==> src/rtl/lfsr_pkg.sv <==
// lfsr_gen shared types: FSM encoding and feedback mode constants.
// Imported by lfsr_next and lfsr_gen.
package lfsr_pkg;

  typedef enum logic [1:0] {
    IDLE   = 2'd0,
    RUN    = 2'd1,
    LOCKED = 2'd2
  } lfsr_state_e;

  localparam int LFSR_FIB = 0;
  localparam int LFSR_GAL = 1;

endpackage

==> src/rtl/lfsr_gen_if.sv <==
// lfsr_gen control/status bundle.
// master drives step/load controls, slave returns LFSR status.
interface lfsr_gen_if #(
  parameter int WIDTH = 4
);

  logic             enable;
  logic             load;
  logic [WIDTH-1:0] seed_in;
  logic [WIDTH-1:0] data_out;
  logic             valid_flag;
  logic [WIDTH-1:0] step_count;
  logic             period_done;
  logic             lockup;

  modport master (
    output enable,
    output load,
    output seed_in,
    input  data_out,
    input  valid_flag,
    input  step_count,
    input  period_done,
    input  lockup
  );

  modport slave (
    input  enable,
    input  load,
    input  seed_in,
    output data_out,
    output valid_flag,
    output step_count,
    output period_done,
    output lockup
  );

endinterface

==> src/rtl/lfsr_next.sv <==
// Combinational LFSR successor function.
// Fibonacci shifts in the tap parity; Galois xors TAPS on msb out.
module lfsr_next
  import lfsr_pkg::*;
#(
  parameter int               WIDTH = 4,
  parameter logic [WIDTH-1:0] TAPS  = 4'b1001,
  parameter int               MODE  = LFSR_FIB
) (
  input  logic [WIDTH-1:0] state,
  output logic [WIDTH-1:0] next
);

  generate
    if (MODE == LFSR_GAL) begin : g_gal
      assign next = {state[WIDTH-2:0], 1'b0}
                  ^ (state[WIDTH-1] ? TAPS : '0);
    end else begin : g_fib
      assign next = {state[WIDTH-2:0], ^(state & TAPS)};
    end
  endgenerate

endmodule

==> src/rtl/lfsr_gen.sv <==
// Parametrised LFSR pattern source with load, step count and lockup.
// Macro LFSR_LOCKUP_RECOVER_EN: auto-reload SEED after one LOCKED cycle.
module lfsr_gen
  import lfsr_pkg::*;
#(
  parameter int               WIDTH = 4,
  parameter logic [WIDTH-1:0] TAPS  = 4'b1001,
  parameter logic [WIDTH-1:0] SEED  = 4'b0001,
  parameter int               MODE  = LFSR_FIB
) (
  input logic        clock,
  input logic        reset,
  lfsr_gen_if.slave  bus
);

  lfsr_state_e      st_q, st_n;
  logic [WIDTH-1:0] state_q, state_n;
  logic [WIDTH-1:0] ref_q, ref_n;
  logic [WIDTH-1:0] cnt_q, cnt_n;
  logic             valid_q, valid_n;
  logic             pd_q, pd_n;
  logic             lock_q, lock_n;
  logic [WIDTH-1:0] nxt;

  lfsr_next #(
    .WIDTH (WIDTH),
    .TAPS  (TAPS),
    .MODE  (MODE)
  ) u_next (
    .state (state_q),
    .next  (nxt)
  );

  // FSM state register
  always_ff @(posedge clock or posedge reset) begin
    if (reset) st_q <= IDLE;
    else       st_q <= st_n;
  end

  // next-state and datapath update; load beats enable
  always_comb begin
    st_n    = st_q;
    state_n = state_q;
    ref_n   = ref_q;
    cnt_n   = cnt_q;
    valid_n = 1'b0;
    pd_n    = 1'b0;
    unique case (st_q)
      IDLE, RUN: begin
        if (bus.load) begin
          state_n = bus.seed_in;
          ref_n   = bus.seed_in;
          cnt_n   = '0;
          st_n    = (bus.seed_in == '0) ? LOCKED : IDLE;
        end else if (bus.enable) begin
          state_n = nxt;
          cnt_n   = cnt_q + 1'b1;
          valid_n = 1'b1;
          pd_n    = (nxt == ref_q);
          st_n    = (nxt == '0) ? LOCKED : RUN;
        end
      end
      LOCKED: begin
`ifdef LFSR_LOCKUP_RECOVER_EN
        state_n = SEED;
        ref_n   = SEED;
        cnt_n   = '0;
        st_n    = IDLE;
`else
        if (bus.load) begin
          state_n = bus.seed_in;
          ref_n   = bus.seed_in;
          cnt_n   = '0;
          st_n    = (bus.seed_in == '0) ? LOCKED : IDLE;
        end
`endif
      end
      default: st_n = IDLE;
    endcase
    lock_n = (st_n == LOCKED);
  end

  // registered datapath and status flags
  always_ff @(posedge clock or posedge reset) begin
    if (reset) begin
      state_q <= SEED;
      ref_q   <= SEED;
      cnt_q   <= '0;
      valid_q <= 1'b0;
      pd_q    <= 1'b0;
      lock_q  <= 1'b0;
    end else begin
      state_q <= state_n;
      ref_q   <= ref_n;
      cnt_q   <= cnt_n;
      valid_q <= valid_n;
      pd_q    <= pd_n;
      lock_q  <= lock_n;
    end
  end

  assign bus.data_out    = state_q;
  assign bus.valid_flag  = valid_q;
  assign bus.step_count  = cnt_q;
  assign bus.period_done = pd_q;
  assign bus.lockup      = lock_q;

endmodule

==> src/flat_wrapper.sv <==
// flat-port wrapper written by rule: the top's interface ports become plain ports
module lfsr_gen_flat import lfsr_pkg::*;
#(
  parameter int               WIDTH = 4,
  parameter logic [WIDTH-1:0] TAPS  = 4'b1001,
  parameter logic [WIDTH-1:0] SEED  = 4'b0001,
  parameter int               MODE  = LFSR_FIB
)
  (clock, reset, bus_enable, bus_load, bus_seed_in, bus_data_out, bus_valid_flag, bus_step_count, bus_period_done, bus_lockup);
  lfsr_gen_if #(.WIDTH(WIDTH)) bus_i ();
  input logic clock;
  input logic reset;
  input wire logic [$bits(bus_i.enable)-1:0] bus_enable;
  input wire logic [$bits(bus_i.load)-1:0] bus_load;
  input wire logic [$bits(bus_i.seed_in)-1:0] bus_seed_in;
  output wire logic [$bits(bus_i.data_out)-1:0] bus_data_out;
  output wire logic [$bits(bus_i.valid_flag)-1:0] bus_valid_flag;
  output wire logic [$bits(bus_i.step_count)-1:0] bus_step_count;
  output wire logic [$bits(bus_i.period_done)-1:0] bus_period_done;
  output wire logic [$bits(bus_i.lockup)-1:0] bus_lockup;
  assign bus_i.enable = bus_enable;
  assign bus_i.load = bus_load;
  assign bus_i.seed_in = bus_seed_in;
  assign bus_data_out = bus_i.data_out;
  assign bus_valid_flag = bus_i.valid_flag;
  assign bus_step_count = bus_i.step_count;
  assign bus_period_done = bus_i.period_done;
  assign bus_lockup = bus_i.lockup;
  lfsr_gen #(.WIDTH(WIDTH), .TAPS(TAPS), .SEED(SEED), .MODE(MODE)) u_core (.clock(clock), .reset(reset), .bus(bus_i));
endmodule
==> config.mk <==
export PLATFORM = ihp-sg13g2
export DESIGN_NAME = lfsr_gen_flat
export DESIGN_NICKNAME = d
export VERILOG_FILES = /design/src/rtl/lfsr_pkg.sv /design/src/rtl/lfsr_gen_if.sv /design/src/rtl/lfsr_next.sv /design/src/rtl/lfsr_gen.sv /design/src/flat_wrapper.sv
export SDC_FILE = /design/constraint.sdc
export NUM_CORES = 1
export LEC_CHECK = 0
export BUFFER_PORTS_ARGS = -buffer_cell sg13g2_buf_2
export CAP_MARGIN = 20
export CORE_MARGIN = 25
export CORE_UTILIZATION = 25
export CTS_CLUSTER_DIAMETER = 200
export CTS_CLUSTER_SIZE = 8
export DETAILED_ROUTE_END_ITERATION = 7
export PLACE_DENSITY = 0.51
export RECOVER_POWER = 25
export SLEW_MARGIN = 5
export SYNTH_ARGS = -nofsm -noshare
export SYNTH_HDL_FRONTEND = slang
export SYNTH_SLANG_ARGS = --single-unit
==> constraint.sdc <==
create_clock -name clock -period 0.9 [get_ports clock]
set_input_delay 0.09 -clock clock [delete_from_list [all_inputs] [get_ports clock]]
set_output_delay 0.09 -clock clock [all_outputs]
set_load 0.02 [all_outputs]
# --- Word-level counts from Yosys, hierarchy flattened ---
# Index checks and enable logic that the tools add are counted.
op_classes:
  reduce_logical: 9
  eq_ne: 6
  add_sub_neg: 1
  mux: 20
op_table:
  columns: ["op", "count"]
  rows:
  - ["4-bit 2-to-1 mux", 6]
  - ["4-bit case mux with 2 select lines", 2]
  - ["2-bit 2-to-1 mux", 5]
  - ["4-bit zero test", 2]
  - ["1-bit 2-to-1 mux", 6]
  - ["4-bit by 1-bit adder with 4-bit output, second input constant", 1]
  - ["2-bit equality test, second input constant", 2]
  - ["4-bit equality test", 1]
  - ["2-bit case mux with 2 select lines", 1]
  - ["4-bit parity", 1]
  - ["3-bit inequality test, second input constant", 1]
  - ["3-bit AND reduction", 1]
  - ["3-bit OR reduction", 1]
  - ["2-bit by 1-bit equality test with 1-bit output, second input constant", 1]
  - ["2-bit zero test", 1]
  - ["2-bit inequality test, second input constant", 1]
  - ["2-bit AND reduction", 1]
  - ["2-bit nonzero test", 1]
  - ["2-bit OR reduction", 1]
totals:
  reg_bits: 17
  inputBits: 8
  output_inout_bits: 11
  word_cells: 43

# --- Depth between registers and ports, before layout ---
# Gate-level depths: netlist (run 1).
depth:
  ltp_word: 7
  depth_mapped: 5
  depth_no_buf: 4

# --- Modules after synthesis ---
# Synthesis (run 1) repeated with hierarchy kept, for this count alone.
hier_totals:
  cells_unflattened: 75
  area_unflattened_um2: 1420.6
modules_own_cells:
  columns: ["module", "seq_area_each_um2", "n_inst", "cells_each", "area_each_um2"]
  rows:
  - ["lfsr_gen", 783.8, 1, 71, 1384.3]
  - ["lfsr_next", 0.0, 1, 4, 36.3]

# --- Least setup slack after synthesis (run 1) ---
# Ideal clock, no wire load.
synth_path:
  path_kind: "register -> register"
  startpoint: "register u_core.bus.lockup (netlist name)"
  endpoint: "register u_core.state_q[3] (netlist: u_core.bus.data_out[3])"
  t_arrival_ns: 0.854
  setup_ns: 0.123
  path_stages_with_launch: 6
  synth_period_minus_slack_ns: 0.977
  t_required_ns: 0.777
  setup_slack_ns: -0.077
  path_buffers: 1
  path_cell_list: "dfrbpq_1 -> nor2b_2 -> or2_1 -> buf_4 -> mux2_1 -> mux2_1"
synth_lines:
  columns: ["element", "line_no", "text"]
  rows:
  - ["end signal, assigned", "lfsr_gen.sv:93", "state_q <= state_n;"]
  - ["end, declared", "lfsr_gen.sv:17", "logic [WIDTH-1:0] state_q, state_n;"]

==> out/metrics.cfg, run 1 <==
[floorplan]
die_w_um = 126
dieHeight_um = 126
num_io_pins = 19
core_mm2 = 0.00538
start_util = 0.266
die_area_mm2 = 0.0158
rows = 19
tap_cells = 0

[routing]
first_iter_violations = 26
route.detailed.drc = 0
dr_total_vias = 650
wl_metal2_um = 1440
wl_per_cell_um = 25.0
viasPerCell = 5.56
metal4_length_um = 2
first_pass_iters = 3
antenna_left = 0
highest_layer = Metal4
routed_wl_um = 2920
dr_wl_metal3_um = 1480

[setup_path]
cp_num_buf_inv = 0
path_cells = nor2b_2 -> or2_1 -> mux2_1 -> mux2_1
r2r_slack_ns = 0.05
max_stage_delay_ns = 0.20
critPathRequiredTime_ns = 0.97
crit_family = multiplexers
arrival_ns = 0.93
critical_path_class = reg -> reg
crit_path_top_delay_cell = dfrbpq_2
crit_top_cell = mux2_1
crit_path_start_kind = flop
end_kind = flop
cp_max_fo = 4

[grt]
grt_usage = 0.0274
antenna_found_initial = 0
grt_remaining_overflow = 0
grt_pass1_vias = 718
grt_max_degree = 9
grt_pass1_wl_um = 4520

[placement]
placed_cells = 108
dpl.hpwl_um = 2320
gp_congestion = 0.508
post-place-ws_ns = 0.0325
portBuffers = 18

[synthesis]
ys.flop_type = dfrbpq_1
synth.most_common_cell = dfrbpq_1
ys_seq_area_frac = 0.548
yosys-top-cells-area = dfrbpq_1 (55%), mux2_1 (8.9%), o21ai_1 (5.7%)
synth_common_cells = dfrbpq_1 (16), o21ai_1 (9), mux2_1 (7), nand2_1 (6), nor2_1 (6)
synth_cell_types = 24
yosys_warnings = 1
synth_area_per_cell_um2 = 18.4
synthCells = 78
syn_area_mm2 = 0.00143
synth_top_area_cell = dfrbpq_1
ys_seq_elements = 16
synthDominantCellAreaShare = 0.548
syn-num-nets = 86

[layout]
post-route-util = 0.331
area_delta_synth_final_pct = 24.5
fin_cells = 117
drive_gt1_frac = 0.239
num-nets-final = 124
n_antenna_cell = 0

[power]
irDropWorstVdd_mv = 4.88
power.density_mw_per_mm2 = 1040
power.leakage_uw = 0.228

[clock_tree]
insertion_delay_ns = 0.19
numClockSinks = 16
tritoncts = built
clk_path_buf_depth = 2
cts_root_buf = buf_4
cts_buffers = 5
cts.clk_slew.worst_paths_ns = 0.04
h-tree-depth = 2

[timing]
fmax_mhz = 1170
hold_viol_final = 0
drv_fanout = 0
layout_setup_ws_ns = 0.0459
report.final.slew_viol_count = 0
grt_setup_unrepaired = true
skew_ns = 0.00219
fin_crit_sh = 0.949
fin_tns_setup_ns = 0
slew_headroom = 0.907
tightestPinTransition_ns = 0.233
whs_ns = 0.0661
fin_crit_ns = 0.854
setup_viol = 0

[flow_run]
maxCapViolations = 0

[status]
status = complete, no violations

[hold_path]
hp-class = in -> reg

## sequential cells by signal, indices dropped and copies added (netlist names)
| signal | cells |
|---|---|
| u_core.bus.step_count | 4 |
| u_core.st_q | 1 |
| u_core.bus.lockup | 1 |
| u_core.bus.period_done | 1 |
| u_core.bus.valid_flag | 1 |
| u_core.bus.data_out | 4 |
| u_core.ref_q | 4 |
## per-layer routing
metal,vias up,track usage
Metal3,2,0.0495
Metal5,-,0
Metal4,0,0
Metal1,363,-
Metal2,285,0.0612
## power breakdown
part	switching (µW)	internal (µW)
registers	44.8	1060
clock network	178	241
logic	177	154
total	399	1460
## what timing repair did
action,in CTS,in global routing
setup endpoints to repair,0,5
gates resized for setup,0,2
hold buffers,0,0
setup buffers,0,1
## cell families after synthesis
family | Yosys count | synth area share
DFF | 16 | 0.548
buffers and inverters | 6 | 0.0317
and+or+nand+nor | 28 | 0.174
xor gates and xnor gates | 3 | 0.0304
AOI/OAI and AO/OA | 18 | 0.128
muxes | 7 | 0.0887
## cells in the final DEF, fill, tap and decap left out, drive strengths merged
cell type / instances
buf: 41
a21oi: 3
a21o: 3
or4: 1
o21ai: 9
a221oi: 1
nand3: 2
a22oi: 2
nor2: 6
dfrbpq: 16
xnor2: 1
inv: 4
nand2: 6
xor2: 2
nor2b: 3
and2: 1
nor3: 3
nor4: 2
nand2b: 1
or2: 2
and3: 1
mux2: 7
## final cells by class
type	count	area (µm²)
fill	376	3600
sequential	16	786
multi-input combinational	56	602
timing repair buffer	33	278
clock buffer	8	94.3
inverter	4	21.8
## stage by stage
stage                     cell area (µm²)  power [µW]
final                                1780        1860
after floorplan                      1440        1310
after global routing                 1780        1950
after CTS                            1770        1870
after global placement               1680        1440
after detailed placement             1680        1450
## worst paths after layout
kind,to,start,depth (start not counted)
max reg2reg,u_core.bus.data_out[3],u_core.bus.lockup,4
min in group asynchronous,u_core.st_q[0],reset,2
max,u_core.bus.data_out[3],u_core.bus.lockup,4
max in group asynchronous,u_core.bus.data_out[2],reset,3
min reg2reg,u_core.ref_q[0],u_core.ref_q[0],2
min,u_core.ref_q[0],bus_seed_in[0],2
Power figures use the tool's default switching activity.
==> run 2: changes to the inputs <==
Settings changed: CTS_BUF_LIST set to sg13g2_buf_8.
==> out/metrics.cfg, run 2 (synthesized netlist as in run 1, its figures left out) <==
[routing]
first_iter_violations = 38  ; +46%
wl_per_cell_um = 24.9  ; -0.38%
dr_total_vias = 665  ; +2.3%
routed_wl_um = 2910  ; -0.38%
viasPerCell = 5.68  ; +2.3%
first_pass_iters = 4  ; +1
route.detailed.drc = 0  ; unchanged
antenna_left = 0  ; unchanged

[timing]
setup_viol = 0  ; unchanged
skew_ns = 0.00280  ; +0.000611 ns
fin_crit_sh = 0.944  ; -0.00531
tightestPinTransition_ns = 0.241  ; +0.00741 ns
slew_headroom = 0.904  ; -0.00296
drv_fanout = 0  ; unchanged
fmax_mhz = 1180  ; +0.56%
fin_tns_setup_ns = 0  ; unchanged
layout_setup_ws_ns = 0.0506  ; +0.00478 ns
fin_crit_ns = 0.849  ; -0.00478 ns
report.final.slew_viol_count = 0  ; unchanged
hold_viol_final = 0  ; unchanged

[placement]
portBuffers = 18  ; unchanged
dpl.hpwl_um = 2320  ; unchanged
placed_area_mm2 = 0.00168  ; unchanged
gp_congestion = 0.508  ; unchanged
post-place-ws_ns = 0.0325  ; unchanged
placed_cells = 108  ; unchanged

[clock_tree]
cts_buffers = 5  ; unchanged
cts.clk_slew.worst_paths_ns = 0.03  ; about the same
cts_root_buf = buf_8
clk_path_buf_depth = 2  ; unchanged
h-tree-depth = 2  ; unchanged
numClockSinks = 16  ; unchanged
insertion_delay_ns = 0.14  ; -0.05 ns
tritoncts = built

[setup_path]
max_stage_delay_ns = 0.19  ; about the same
arrival_ns = 0.87  ; -0.06 ns
crit_start = u_core.bus.lockup
crit_path_start_kind = flop
crit_top_cell = mux2_1
cp_max_fo = 4  ; unchanged
r2r_slack_ns = 0.05  ; about the same
reg2reg_from = u_core.bus.lockup
critPathRequiredTime_ns = 0.92  ; -0.05 ns
r2r_cells = 4  ; unchanged
end_kind = flop
critical_path_class = reg -> reg
crit_path_top_delay_cell = dfrbpq_2
path_cells = nor2b_2 -> or2_1 -> mux2_1 -> mux2_1

[layout]
drive_gt1_frac = 0.231  ; -0.00855
final_cell_mix = buf_2 (20), dfrbpq_1 (15), buf_1 (13)
num-nets-final = 124  ; unchanged
final_common_cell = buf_2
n_antenna_cell = 0  ; unchanged
fin_cells = 117  ; unchanged
final_area_mm2 = 0.00182  ; +2.1%
area_delta_synth_final_pct = 27.1

[power]
power.leakage_uw = 0.227  ; -0.36%
power.density_mw_per_mm2 = 1140  ; +9.0%
irDropWorstVdd_mv = 5.62  ; +15%

[floorplan]
core_mm2 = 0.00538  ; unchanged
num_io_pins = 19  ; unchanged
rows = 19  ; unchanged
dieHeight_um = 126  ; unchanged
die_area_mm2 = 0.0158  ; unchanged
die_w_um = 126  ; unchanged
tap_cells = 0  ; unchanged
start_util = 0.266  ; unchanged

[status]
status = complete, no violations

[grt]
grt_pass1_wl_um = 4560  ; +0.80%
grt_max_degree = 9  ; unchanged
grt_pass1_vias = 724  ; +0.84%
antenna_found_initial = 0  ; unchanged
grt_usage = 0.0279  ; +0.000449
grt_remaining_overflow = 0  ; unchanged

[hold_path]
hold_start = bus_seed_in[0]
hp-class = in -> reg
holdPathStages = 2  ; unchanged

[flow_run]
maxCapViolations = 0  ; unchanged

[run 2: cell type report]
cell class | instances | area [µm²]
timing repair buffer | 33 | 276
fill | 374 | 3560
multi-input combinational | 56 | 602
sequential | 16 | 786
inverter | 4 | 21.8
clock buffer | 5 | 118
clock inverter | 3 | 16.3
[run 2: final timing paths]
| path | endpoint |
|---|---|
| hold / removal | u_core.ref_q[0] |
| setup reg to reg | u_core.bus.data_out[3] |
| setup / recovery | u_core.bus.data_out[3] |
| max in group asynchronous | u_core.bus.data_out[2] |
| min in group asynchronous | u_core.st_q[0] |
| hold reg to reg | u_core.ref_q[0] |
[run 2: per-layer routing]
layer   vias to the layer above  wire length [µm]  global-route usage
Metal5                        -                 0                   0
Metal4                        0                42                   0
Metal3                        8              1500              0.0525
Metal2                      292              1370              0.0594
Metal1                      365                 -                   -
[run 2: report_power, final]
part | internal (µW) | switching [µW]
combinational | 153 | 175
sequential | 1060 | 44.5
clock | 418 | 210
[run 2: stage by stage]
stage / hold slack [ns] / util / total power (µW)
after floorplan: 0.171 / - / 1310
after global placement: 0.264 / 0.312 / 1440
after detailed placement: 0.262 / 0.312 / 1450
after CTS: 0.111 / 0.337 / 2090
after global routing: 0.121 / 0.338 / 2170
final: 0.116 / 0.338 / 2070
[run 2: what timing repair did]
action                                  in CTS  in global routing
setup buffers                                0                  1
endpoints found under the setup margin       0                  5
gates resized for setup                      0                  2
hold buffers                                 0                  0
[run 2: critical path: cells and delay by family, from the launching register on]
kind,cells,cell delay [ns]
flops,1,0.19
mux,2,0.29
simple gates,2,0.25
==> run 3: changes to the inputs <==
Settings changed: PLACE_DENSITY 0.51 to 0.49.
Clock period 0.9 ns to 0.8 ns, I/O delays scaled along.
==> out/metrics.cfg, run 3 (synthesized netlist as in run 1, its figures left out) <==
[status]
status = complete, but fails checks
violations = setup timing

[setup_path]
critPathRequiredTime_ns = 0.82  ; -0.10 ns
crit_family = simple AND/OR/NAND/NOR gates
critical_path_class = reg -> reg
arrival_ns = 0.85  ; -0.02 ns
crit_path_top_delay_cell = dfrbpq_2
r2r_cells = 5  ; +1
crit_path_start_kind = flop
path_cells = nor2b_2 -> or2_1 -> buf_2 -> o21ai_1 -> a21o_1
cp_num_buf_inv = 1  ; +1
reg2reg_from = u_core.bus.lockup
cp_max_fo = 4  ; unchanged
max_stage_delay_ns = 0.18  ; about the same
r2r_end = u_core.bus.step_count[3]
r2r_slack_ns = -0.03  ; -0.08 ns
end_kind = flop

[grt]
grt_remaining_overflow = 0  ; unchanged
grt.busiest_layer = Metal2
grt_usage = 0.0281  ; +0.000257
grt_pass1_wl_um = 4590  ; +0.64%
grt_util_metal3 = 0.0493  ; -0.00317
gr-usage-metal4 = 0  ; unchanged
grt_util_metal2 = 0.0647  ; +0.00530
antenna_found_initial = 0  ; unchanged
grt_pass1_vias = 712  ; -1.7%
grt_max_degree = 9  ; unchanged

[floorplan]
die_area_mm2 = 0.0158  ; unchanged
tap_cells = 0  ; unchanged
start_util = 0.266  ; unchanged
dieHeight_um = 126  ; unchanged
core_mm2 = 0.00538  ; unchanged
num_io_pins = 19  ; unchanged
die_w_um = 126  ; unchanged
rows = 19  ; unchanged

[placement]
gp_congestion = 0.504  ; -0.79%
post-place-ws_ns = -0.0589  ; -0.0914 ns
portBuffers = 18  ; unchanged
dpl.hpwl_um = 2320  ; -0.26%

[timing]
layout_setup_ws_ns = -0.0316  ; -0.0822 ns
skew_ns = 0.00229  ; -0.000513 ns
fin_crit_sh = 1.04  ; +0.0957
slew_headroom = 0.910  ; +0.00610
tightestPinTransition_ns = 0.225  ; -0.0153 ns
setup_viol = 8  ; +8
drv_fanout = 0  ; unchanged
fin_crit_ns = 0.832  ; -0.0178 ns
grt_setup_unrepaired = true
fmax_mhz = 1200  ; +2.1%
report.final.slew_viol_count = 0  ; unchanged
hold_viol_final = 0  ; unchanged

[power]
power.switching_uw = 511  ; +19%
pwr-share-seq = 0.526  ; -0.011
p_int_uw = 1860  ; +14%
sw_frac_of_total = 0.215  ; +0.00740
power.density_mw_per_mm2 = 1250  ; +9.9%
irDropWorstVdd_mv = 3.46  ; -38%
power_frac_comb = 0.170  ; +0.011
p_total_uw = 2370  ; +15%
pwr-share-clk = 0.305  ; about the same
power.leakage_uw = 0.222  ; -2.2%

[clock_tree]
cts.clk_slew.worst_paths_ns = 0.03  ; about the same
insertion_delay_ns = 0.14  ; about the same
cts_buffers = 5  ; unchanged
h-tree-depth = 2  ; unchanged
cts_root_buf = buf_8
tritoncts = built
cts-hold-fix-buffers = 0  ; unchanged
clk_path_buf_depth = 2  ; unchanged
numClockSinks = 16  ; unchanged

[layout]
drive_gt1_frac = 0.274  ; +0.0434
final_common_cell = buf_2
multi_input_area_um2 = 622  ; +3.3%
area_delta_synth_final_pct = 32.6
post-route-util = 0.353  ; +0.0145
num-nets-final = 131  ; +5.6%
n_antenna_cell = 0  ; unchanged
register_area_um2 = 787  ; +0.23%
final_cell_mix = buf_2 (22), buf_1 (18), dfrbpq_1 (14)
nFillCells = 374  ; unchanged

[flow_run]
maxCapViolations = 0  ; unchanged

[hold_path]
hold_end = u_core.ref_q[0]
holdPathStages = 2  ; unchanged
hold_start = bus_seed_in[0]
hp-class = in -> reg

[routing]
dr_total_vias = 680  ; +2.3%
routed_wl_um = 2940  ; +0.86%
antenna_left = 0  ; unchanged
viasPerCell = 5.48  ; -3.5%
route.detailed.drc = 0  ; unchanged
first_pass_iters = 2  ; -2
first_iter_violations = 50  ; +32%
wl_per_cell_um = 23.7  ; -4.8%

run 3: cell count changes in the layout (fill, tap and decap cells not counted), sizes merged:
cell  change
buf       +7
run 3: worst reg2reg max path, stage by stage (launching register included):
cell and delay (ns):
dfrbpq_2 0.18, nor2b_2 0.08, or2_1 0.14, buf_2 0.10, o21ai_1 0.09, a21o_1 0.12
run 3: metal layers:
metal	wire [µm]	vias up
Metal4	15	0
Metal2	1470	301
Metal5	0	-
Metal3	1450	2
Metal1	-	377
run 3: worst max path at each step:
stage / endpoint / from / depth (start not counted) / slack [ns]
6_report: u_core.bus.step_count[3] / u_core.bus.lockup / 5 / -0.03
5_1_grt: u_core.bus.step_count[3] / u_core.bus.lockup / 5 / -0.08
4_1_cts: u_core.bus.step_count[3] / u_core.bus.lockup / 5 / -0.04
3_5_place_dp: u_core.bus.step_count[3] / u_core.bus.lockup / 5 / -0.06
3_3_place_gp: u_core.bus.step_count[3] / u_core.bus.lockup / 5 / -0.02
2_1_floorplan: u_core.bus.data_out[3] / u_core.bus.lockup / 5 / -0.10
run 3: metrics by stage:
stage          instances  hold slack (ns)  TNS [ns]  cell area, µm²
3_3_place_gp         112            0.248   -0.0748            1710
5_1_grt              124            0.102    -0.621            1900
4_1_cts              123           0.0992    -0.149            1880
3_5_place_dp         112            0.251    -0.196            1710
2_1_floorplan         78            0.161    -0.246            1440
6_report             124            0.103    -0.107            1900
run 3: power groups by stage:
stage                     Sequential, µW  Clock, µW  Combinational [µW]
after CTS                           1240        733                 405
after detailed placement            1250          0                 391
after global routing                1260        771                 445
final                               1250        722                 402
after floorplan                     1290          0                 187
after global placement              1250          0                 389
run 3: what timing repair did:
item	in CTS	in global routing
setup buffers	3	1
gates resized for setup	2	3
cloned	0	0
setup endpoints to repair	8	13
pin swaps	5	3
run 3: area by class of cell:
cell class,instances,share of cell area
clock buffer,5,0.0621
clock inverter,3,0.00860
inverter,4,0.0124
multi-input combinational,56,0.328
sequential,16,0.415
timing repair buffer,40,0.174
